==> config.mk <==
export PLATFORM = asap7
export DESIGN_NAME = shift_seq_ctrl
export DESIGN_NICKNAME = d
export VERILOG_FILES = /design/src/rtl/shift_seq_pkg.sv /design/src/rtl/shift_seq_ctrl.sv
export SDC_FILE = /design/constraint.sdc
export NUM_CORES = 1
export LEC_CHECK = 0
export ABC_AREA = 1
export BUFFER_PORTS_ARGS = -buffer_cell BUFx2_ASAP7_75t_R
export CORE_MARGIN = 1.2
export CORE_UTILIZATION = 45
export CORNER = TC
export CTS_BUF_LIST = BUFx8_ASAP7_75t_R BUFx16f_ASAP7_75t_R
export DETAILED_ROUTE_END_ITERATION = 7
export GPL_TIMING_DRIVEN = 0
export PLACE_DENSITY = 0.7
export SETUP_SLACK_MARGIN = 10.0
export SLEW_MARGIN = 10
export SYNTH_ARGS = -nofsm -noshare
export SYNTH_HDL_FRONTEND = slang
export SYNTH_SLANG_ARGS = --single-unit
==> constraint.sdc <==
# times in ps, capacitances in fF
create_clock -name clock -period 269 [get_ports clock]
set_clock_uncertainty 5 [all_clocks]
set_input_delay 0 -clock clock [delete_from_list [all_inputs] [get_ports clock]]
set_output_delay 0 -clock clock [all_outputs]
set_load 5 [all_outputs]
==> src/rtl/shift_seq_pkg.sv <==
`default_nettype none
// +----------------------------------------------------------------------+
// | shift_seq_pkg: shared types and LFSR feedback helper for shift_seq_ctrl |
// | Rev 1.0                                                                |
// +----------------------------------------------------------------------+
package shift_seq_pkg;

  localparam int c_max_w = 32;

  typedef enum logic [2:0] {
    IDLE   = 3'd0,
    CLR    = 3'd1,
    SHIFT  = 3'd2,
    LFSR   = 3'd3,
    SETTLE = 3'd4
  } state_e;

  typedef enum logic [1:0] {
    MODE_CLEAR = 2'd0,
    MODE_LOAD  = 2'd1,
    MODE_LFSR  = 2'd2,
    MODE_RSVD  = 2'd3
  } mode_e;

  // Callers zero-extend narrower registers to the full width.
  function automatic logic lfsr_fb(input logic [c_max_w-1:0] q,
                                   input logic [c_max_w-1:0] tap_mask);
    return ^(q & tap_mask);
  endfunction

endpackage
`default_nettype wire

==> src/rtl/shift_seq_ctrl.sv <==
`default_nettype none
// +----------------------------------------------------------------------+
// | shift_seq_ctrl: sequences clear / serial load / LFSR runs on an        |
// | external W-stage shift register and returns its parallel contents.     |
// | Rev 1.0                                                                |
// +----------------------------------------------------------------------+
module shift_seq_ctrl
  import shift_seq_pkg::*;
#(
  parameter int W = 8
) (
  input  logic         clock,
  input  logic         r,
  input  logic         start,
  input  logic [1:0]   mode,
  input  logic [W-1:0] data_in,
  input  logic [W-1:0] taps,
  input  logic [7:0]   run_len,
  input  logic [W-1:0] sr_q,
  output logic         sr_si,
  output logic         sr_shift_en,
  output logic         sr_clr,
  output logic         busy,
  output logic         done,
  output logic [W-1:0] data_out
);

  localparam logic [7:0] c_last_bit = 8'(W - 1);

  if (W < 2 || W > c_max_w) begin : g_w_range_check
    $error("shift_seq_ctrl: W must be in 2..32");
  end

  state_e         r_state;
  state_e         w_next_state;
  logic [7:0]     r_cnt;
  logic [W-1:0]   r_data;
  logic [W-1:0]   r_taps;
  logic [7:0]     r_len;
  logic           r_done;
  logic [W-1:0]   r_data_out;
  logic           w_lock_seed;

  // State register, step counter, operand latches and completion outputs.
  always_ff @(posedge clock or negedge r) begin
    if (!r) begin
      r_state    <= IDLE;
      r_cnt      <= 8'd0;
      r_data     <= '0;
      r_taps     <= '0;
      r_len      <= 8'd0;
      r_done     <= 1'b0;
      r_data_out <= '0;
    end else begin
      r_state <= w_next_state;
      r_cnt   <= (r_state == IDLE || w_next_state != r_state) ? 8'd0 : r_cnt + 8'd1;
      if (r_state == IDLE && start) begin
        r_data <= data_in;
        r_taps <= taps;
        r_len  <= run_len;
      end else if (r_state == SHIFT) begin
        // Keep the next bit to send at the MSB so the word goes out MSB first.
        r_data <= r_data << 1;
      end
      r_done <= (r_state == SETTLE);
      if (r_state == SETTLE) begin
        r_data_out <= sr_q;
      end
    end
  end

  always_comb begin
    w_next_state = r_state;
    case (r_state)
      IDLE: begin
        if (start) begin
          case (mode_e'(mode))
            MODE_CLEAR: w_next_state = CLR;
            MODE_LOAD:  w_next_state = SHIFT;
            MODE_LFSR:  w_next_state = (run_len == 8'd0) ? SETTLE : LFSR;
            default:    w_next_state = SETTLE;
          endcase
        end
      end
      CLR:     w_next_state = SETTLE;
      SHIFT:   if (r_cnt == c_last_bit) w_next_state = SETTLE;
      LFSR:    if (r_cnt == r_len - 8'd1) w_next_state = SETTLE;
      SETTLE:  w_next_state = IDLE;
      default: w_next_state = IDLE;
    endcase
  end

  // An all-zero register would never leave zero, so seed a 1 on the first step.
  assign w_lock_seed = (r_cnt == 8'd0) && (sr_q == '0);

  always_comb begin
    sr_si       = 1'b0;
    sr_shift_en = 1'b0;
    sr_clr      = 1'b0;
    case (r_state)
      CLR: sr_clr = 1'b1;
      SHIFT: begin
        sr_shift_en = 1'b1;
        sr_si       = r_data[W-1];
      end
      LFSR: begin
        sr_shift_en = 1'b1;
        sr_si       = w_lock_seed ? 1'b1 : lfsr_fb(c_max_w'(sr_q), c_max_w'(r_taps));
      end
      default: ;
    endcase
  end

  assign busy     = (r_state != IDLE);
  assign done     = r_done;
  assign data_out = r_data_out;

endmodule
`default_nettype wire

==> results.sh, run 1 <==
export IMPL_ys_seq_elements=44
export IMPL_dr_first_iter_drc_count=41
export IMPL_netlist_area_um2=39.1
export IMPL_rows=33
export IMPL_power_density_mw_per_mm2=23100
export IMPL_cp_cell_sequence="INVx1 -> NAND2x1 -> XOR2x2 -> XOR2x2 -> NOR2x1 -> AO21x1 -> OAI21x1 -> OAI21x1 -> BUFx3"
export IMPL_ys_seq_area_share_pct=42.7
export IMPL_outcome="complete, but fails checks"
export IMPL_firstDrtPassIters=4
export IMPL_drtAntennaViolNets=0
export IMPL_ys_top_cells_by_area="DFFASRHQNx1 (43%), NOR2x1 (8.7%), AO21x1 (6.9%), XOR2x2 (6.2%), INVx1 (5.4%)"
export IMPL_fmax_mhz=3400
export IMPL_cts_sinks=44
export IMPL_grt_pass1_vias=3096
export IMPL_ios=50
export IMPL_die_area_um2=137
export IMPL_rsz0062_at_grt="true"
export IMPL_die_width_um=11.7
export IMPL_synth_cell_type_count=26
export IMPL_route_m3_wl_um=429
export IMPL_io_buffers=48
export IMPL_cp_slowest_cell="DFFASRHQNx1"
export IMPL_gp_congestion=0.542
export IMPL_slowest_delay_ps=56
export IMPL_grtUsageTotal_pct=7.85
export IMPL_leakage_nw=38.4
export IMPL_total_power_mw=1.27
export IMPL_clk_latency_ps=48
export IMPL_drive_above_1_share_pct=40.8
export IMPL_cts_buffers_inserted=5
export IMPL_final_area_um2=54.9
export IMPL_timing_final_crit_share_pct=109
export IMPL_h_tree_depth=2
export IMPL_cp_max_fo=2
export IMPL_diodes=0
export IMPL_relSlewSlack_pct=39.3
export IMPL_wl_m4_um=73
export IMPL_avgViaCountPerCell=5.71
export IMPL_path_class="flip-flop to output pin"
export IMPL_vias=3091
export IMPL_drt_wl_total_um=836
export IMPL_ys_warn_count=1
export IMPL_setup_viol=12
export IMPL_yosys_area_top_type="DFFASRHQNx1"
export IMPL_grt_pass1_wl_mm=1.41
export IMPL_finalMaxSlewViolations=0
export IMPL_required_ps=264
export IMPL_drcViolationCount=0
export IMPL_dpl_hpwl_um=585
export IMPL_synth_top_cell_area_share_pct=42.7
export IMPL_crit_path_end_kind="output pin"
export IMPL_syn_avg_cell_area_um2=0.139
export IMPL_critPathLaunchType="flip-flop"
export IMPL_hold_viol=0
export IMPL_placed_area_um2=46.4
export IMPL_syn_inst=282
export IMPL_wl_per_cell_um=1.55
export IMPL_cts_root_buf="BUFx8"
export IMPL_nets=512
export IMPL_clk_path_buf_depth=2
export IMPL_violations="setup timing"
export IMPL_tightest_slew_ps=194
export IMPL_initial_core_util_pct=47.5
export IMPL_clk_pin_slew_ps=17
export IMPL_drv_cap=0
export IMPL_arrival_ps=289
export IMPL_cts_tree="built"
export IMPL_peakVddDrop_mv=6.10
export IMPL_syn_to_final_growth_pct=40.5
export IMPL_finalSetupTns_ps=-222
export IMPL_fillers=448
export IMPL_fin_ws_ps=-25.4
export IMPL_core_area_um2=82.3
export IMPL_die_h_um=11.7
export IMPL_globalRouteOverflowTotal=0
export IMPL_min_period_ps=294
export IMPL_post_route_util_pct=66.7
export IMPL_wl_m2_um=300
export IMPL_grt_max_degree=45
export IMPL_hp_class="input port to flip-flop"
[through the flow]
step	setup slack (ps)	instances	hold slack (ps)
4_1_cts	-23.4	541	0.00521
3_5_place_dp	-38.0	439	19.9
2_1_floorplan	-22.7	325	-26.2
6_report	-25.4	541	1.74
3_3_place_gp	-36.5	439	19.5
5_1_grt	-34.5	541	1.54
[cell type report]
cell class | count | area (um2) | area share, %
plain buffers | 10 | 1.04 | 1.89
clock buffers | 5 | 0.875 | 1.59
clock inverters | 2 | 0.146 | 0.266
inverters | 48 | 2.11 | 3.85
multi-input cells | 179 | 19.4 | 35.3
flip-flops and latches | 44 | 16.7 | 30.4
well taps | 66 | 1.92 | 3.51
tie cells | 44 | 1.92 | 3.51
repair buffers | 143 | 10.8 | 19.7
[state kept, by name, summed over array words and instances (netlist names)]
signal,flops
r_len,8
r_taps,8
r_data,8
r_cnt,8
data_out,8
done,1
r_state,3
[worst paths after layout]
path	start	end	slack, ps	cells after the start
min in group asynchronous	r	r_state[0]	10	3
worst min-delay path	taps[0]	r_taps[0]	2	4
max in group asynchronous	r	r_len[7]	167	4
worst max register to register	r_len[1]	r_cnt[2]	-23	10
worst min register to register	r_data[0]	r_data[0]	64	2
worst max-delay path	r_taps[3]	sr_si	-25	9
[metal layers]
| metal | GRT usage (%) | share of wire, % | vias up |
|---|---|---|---|
| M7 | 0 | 0 | - |
| M6 | 0 | 0 | 0 |
| M5 | 2.29 | 3.9 | 0 |
| M4 | 2.25 | 8.7 | 29 |
| M3 | 16.9 | 51 | 173 |
| M2 | 16.6 | 36 | 1648 |
| M1 | - | - | 1241 |
[power by group]
part | total, mW | internal (mW) | switching (mW)
registers | 0.345 | 0.291 | 0.0539
logic | 0.791 | 0.367 | 0.425
clock network | 0.130 | 0.0665 | 0.0637
total | 1.27 | 0.724 | 0.542
[cell families (layout without fill, tap and decap cells)]
family / Yosys count / after routing / synth area share, %
other: 1 / 44 / 0.112
flip-flops: 44 / 44 / 42.7
AND/OR/NAND/NOR: 95 / 95 / 24.5
buffers and inverters: 58 / 208 / 7.61
AO/OA/AOI/OAI: 66 / 66 / 17.7
XOR/XNOR: 18 / 18 / 7.43
[worst max-delay path: cells and delay by family (launching register included)]
kind	cells	cell delay, ps
XOR/XNOR	2	65
flip-flops	1	56
AO/OA/AOI/OAI	3	54
buffers and inverters	2	42
AND/OR/NAND/NOR	2	24
[Yosys cell counts]
library cell  instances
AO221x1               5
NOR2x1               39
NAND3x2               2
AOI21x1              13
NAND2x1              14
AO21x1               31
NOR2x2                2
NAND3x1               2
XNOR2x2               2
TIEHIx1               1
AND4x1                2
OA21x2                3
AND3x1               19
OR4x1                 4
XOR2x1                1
AND2x2                3
NAND2x2               6
BUFx2                 8
INVx1                48
DFFASRHQNx1          44
XOR2x2               15
AO32x1                2
NOR3x1                2
OAI21x1              11
BUFx6f                2
AO22x1                1
[what timing repair did]
| item | 4_1_cts | 5_1_grt |
|---|---|---|
| resized for setup | 5 | 4 |
| hold endpoints to repair | 78 | 0 |
| endpoints found under the setup margin | 19 | 22 |
| pin swaps | 1 | 1 |
| setup buffers | 19 | 0 |
| hold buffers | 76 | 0 |
[placed cells by master, fill, tap and decap left out, types with 6 or more instances in the layout]
master / netlist / layout
DFFASRHQNx1: 44 / 44
XOR2x2: 15 / 15
BUFx2: 8 / 126
AOI21x1: 13 / 13
NAND2x1: 14 / 14
AND3x1: 19 / 19
NOR2x1: 39 / 39
AO21x1: 31 / 31
INVx1: 48 / 47
BUFx3: 0 / 21
NAND2x2: 6 / 6
OAI21x1: 11 / 11
TIEHIx1: 1 / 44
(Power assumes the default switching activity.)
==> run 2: changes to the inputs <==
--- a/config.mk
+++ b/config.mk
@@ -7,13 +7,13 @@
 export LEC_CHECK = 0
 export ABC_AREA = 1
 export BUFFER_PORTS_ARGS = -buffer_cell BUFx2_ASAP7_75t_R
+export CAP_MARGIN = 20
 export CORE_MARGIN = 1.2
-export CORE_UTILIZATION = 45
+export CORE_UTILIZATION = 40
 export CORNER = TC
 export CTS_BUF_LIST = BUFx8_ASAP7_75t_R BUFx16f_ASAP7_75t_R
 export DETAILED_ROUTE_END_ITERATION = 7
 export GPL_TIMING_DRIVEN = 0
-export PLACE_DENSITY = 0.7
 export SETUP_SLACK_MARGIN = 10.0
 export SLEW_MARGIN = 10
 export SYNTH_ARGS = -nofsm -noshare
==> run 2 against run 1 <==
Net effect: the run ends with hold timing, setup timing unresolved; via count fell by 2.2%; clock-buffer cell count stayed put; wire length shrank 1.1%; critical endpoint is now r_cnt[0]; utilization shrank 9.1 points; sequential share of layout area shrank 0.096 points; power down 0.76%; critical path depth is 2 higher; highest routed layer unchanged; register-to-register slack worse by 3 ps; sequential power hardly changed.
==> results.sh, run 2 (synthesis results as in run 1) <==
export IMPL_outcome="complete, but fails checks"
export IMPL_violations="hold timing, setup timing"
export IMPL_cts_buffers_inserted=5
export IMPL_finalMaxSlewViolations=0
export IMPL_wl_m2_um=315
export IMPL_total_power_mw=1.26
export IMPL_die_h_um=12.3
export IMPL_cp_cell_sequence="BUFx6f -> NAND2x2 -> BUFx3 -> OAI21x1 -> INVx1 -> OAI21x1 -> OAI21x1 -> NOR2x1 -> NAND3x2 -> NAND2x2 -> AOI21x1"
export IMPL_slowest_delay_ps=60
export IMPL_crit_top_cell="OAI21x1"
export IMPL_clk_path_buf_depth=2
export IMPL_final_common_cell="BUFx2"
export IMPL_leakage_nw=38.1
export IMPL_critPathLaunchType="flip-flop"
export IMPL_dpl_hpwl_um=595
export IMPL_peakVddDrop_mv=6.08
export IMPL_rsz0062_at_grt="true"
export IMPL_cts_sinks=44
export IMPL_use_m4_pct=2.01
export IMPL_switching_power_mw=0.539
export IMPL_arrival_ps=321
export IMPL_clk_pin_slew_ps=17
export IMPL_wl_m4_um=57
export IMPL_gp_congestion=0.524
export IMPL_tightest_slew_ps=204
export IMPL_cts_root_buf="BUFx8"
export IMPL_cts_tree="built"
export IMPL_sequentialPowerShare_pct=27.5
export IMPL_timing_final_crit_share_pct=110
export IMPL_layout_common_cells="BUFx2 (129), INVx1 (46), DFFASRHQNx1 (44), TIEHIx1 (44), NOR2x1 (39)"
export IMPL_p_clk_share_pct=10.6
export IMPL_core_area_um2=95.5
export IMPL_crit_family="simple AND/OR/NAND/NOR gates"
export IMPL_grt_max_degree=45
export IMPL_cp_max_fo=5
export IMPL_fin_hold_ws_ps=-7.14
export IMPL_p_sw_share_pct=42.9
export IMPL_vias=3024
export IMPL_ios=50
export IMPL_required_ps=294
export IMPL_clk_latency_ps=48
export IMPL_dr_first_iter_drc_count=49
export IMPL_globalRoutem3Util_pct=15.1
export IMPL_p_int_mw=0.718
export IMPL_m2_usage_pct=14.6
export IMPL_drt_wl_total_um=827
export IMPL_avgViaCountPerCell=5.54
export IMPL_path_class="flip-flop to flip-flop"
export IMPL_post_route_util_pct=57.7
export IMPL_drive_above_1_share_pct=40.9
export IMPL_crit_path_end_kind="flip-flop"
export IMPL_hold_viol=12
export IMPL_path_buf_inv=3
export IMPL_cp_slowest_cell="DFFASRHQNx1"
export IMPL_fin_ws_ps=-26.3
export IMPL_wl_per_cell_um=1.51
export IMPL_nets=511
export IMPL_globalRouteOverflowTotal=0
export IMPL_drv_cap=0
export IMPL_relSlewSlack_pct=36.1
export IMPL_hp_class="input port to asynchronous set/reset pin"
export IMPL_grt_most_used_layer="M3"
export IMPL_power_density_mw_per_mm2=22800
export IMPL_syn_to_final_growth_pct=41.0
export IMPL_grt_pass1_wl_mm=1.37
export IMPL_diodes=0
export IMPL_rows=36
export IMPL_grtUsageTotal_pct=6.97
export IMPL_min_period_ps=295
export IMPL_grt_pass1_vias=3055
export IMPL_initial_core_util_pct=40.9
export IMPL_setup_viol=12
export IMPL_io_buffers=48
export IMPL_h_tree_depth=2
export IMPL_die_area_um2=151
export IMPL_route_m3_wl_um=425
export IMPL_drcViolationCount=0
export IMPL_drtAntennaViolNets=0
export IMPL_combPwrFrac_pct=61.9
export IMPL_firstDrtPassIters=4
export IMPL_die_width_um=12.3
export IMPL_fmax_mhz=3390
-- run 2: metrics by stage --
| stage | TNS [ps] | cells | cell area (um2) | setup slack, ps | hold WS (ps) |
|---|---|---|---|---|---|
| floorplan | -198 | 325 | 41.0 | -22.7 | -26.2 |
| global placement | -367 | 445 | 46.6 | -39.0 | 19.6 |
| detailed placement | -403 | 445 | 46.6 | -42.7 | 19.9 |
| CTS | -250 | 544 | 54.8 | -25.8 | 0.388 |
| global route | -358 | 546 | 55.1 | -34.7 | 0.687 |
| finish | -250 | 546 | 55.1 | -26.3 | -7.14 |
-- run 2: layer usage --
metal,up-vias,part of all wire (%)
M7,-,0
M6,0,0
M5,0,3.5
M4,35,6.9
M3,145,51
M2,1602,38
M1,1242,-
-- run 2: layout make-up --
cell class / count / area, um2
inverters: 48 / 2.13
clock inverters: 2 / 0.146
well taps: 72 / 2.10
plain buffers: 9 / 0.933
multi-input cells: 180 / 19.5
repair buffers: 142 / 10.8
flip-flops and latches: 44 / 16.7
tie cells: 44 / 1.92
clock buffers: 5 / 0.875
fillers: 541 / 40.4
-- run 2: power groups by stage --
stage	clock, mW	sequential [mW]	combinational (mW)
floorplan	0	0.356	0.574
global placement	0	0.363	0.665
detailed placement	0	0.364	0.668
CTS	0.135	0.350	0.762
global route	0.141	0.351	0.816
finish	0.133	0.346	0.778
-- run 2: timing repair --
item / 4_1_cts / 5_1_grt
hold buffers: 79 / 0
pin swaps: 10 / 4
setup buffers: 12 / 3
endpoints found under the setup margin: 23 / 21
gates cloned: 1 / 0
endpoints found under the hold margin: 78 / 0
resized for setup: 6 / 4
-- run 2: path summary, 6_finish.rpt --
check	to	slack, ps	depth (start not counted)	startpoint
hold / removal	data_out[4]	-7	2	r
hold reg to reg	r_data[0]	62	2	r_data[0]
setup / recovery	r_cnt[0]	-26	11	r_len[0]
setup reg to reg	r_cnt[0]	-26	11	r_len[0]
min in group clock	r_taps[0]	1	4	taps[0]
max in group asynchronous	done	183	3	r
-- run 2: worst register-to-register path: stages, from the launching register on --
cell	delay (ps)
DFFASRHQNx1	60
BUFx6f	26
NAND2x2	22
BUFx3	23
OAI21x1	12
INVx1	13
OAI21x1	12
OAI21x1	12
NOR2x1	19
NAND3x2	30
NAND2x2	24
AOI21x1	19
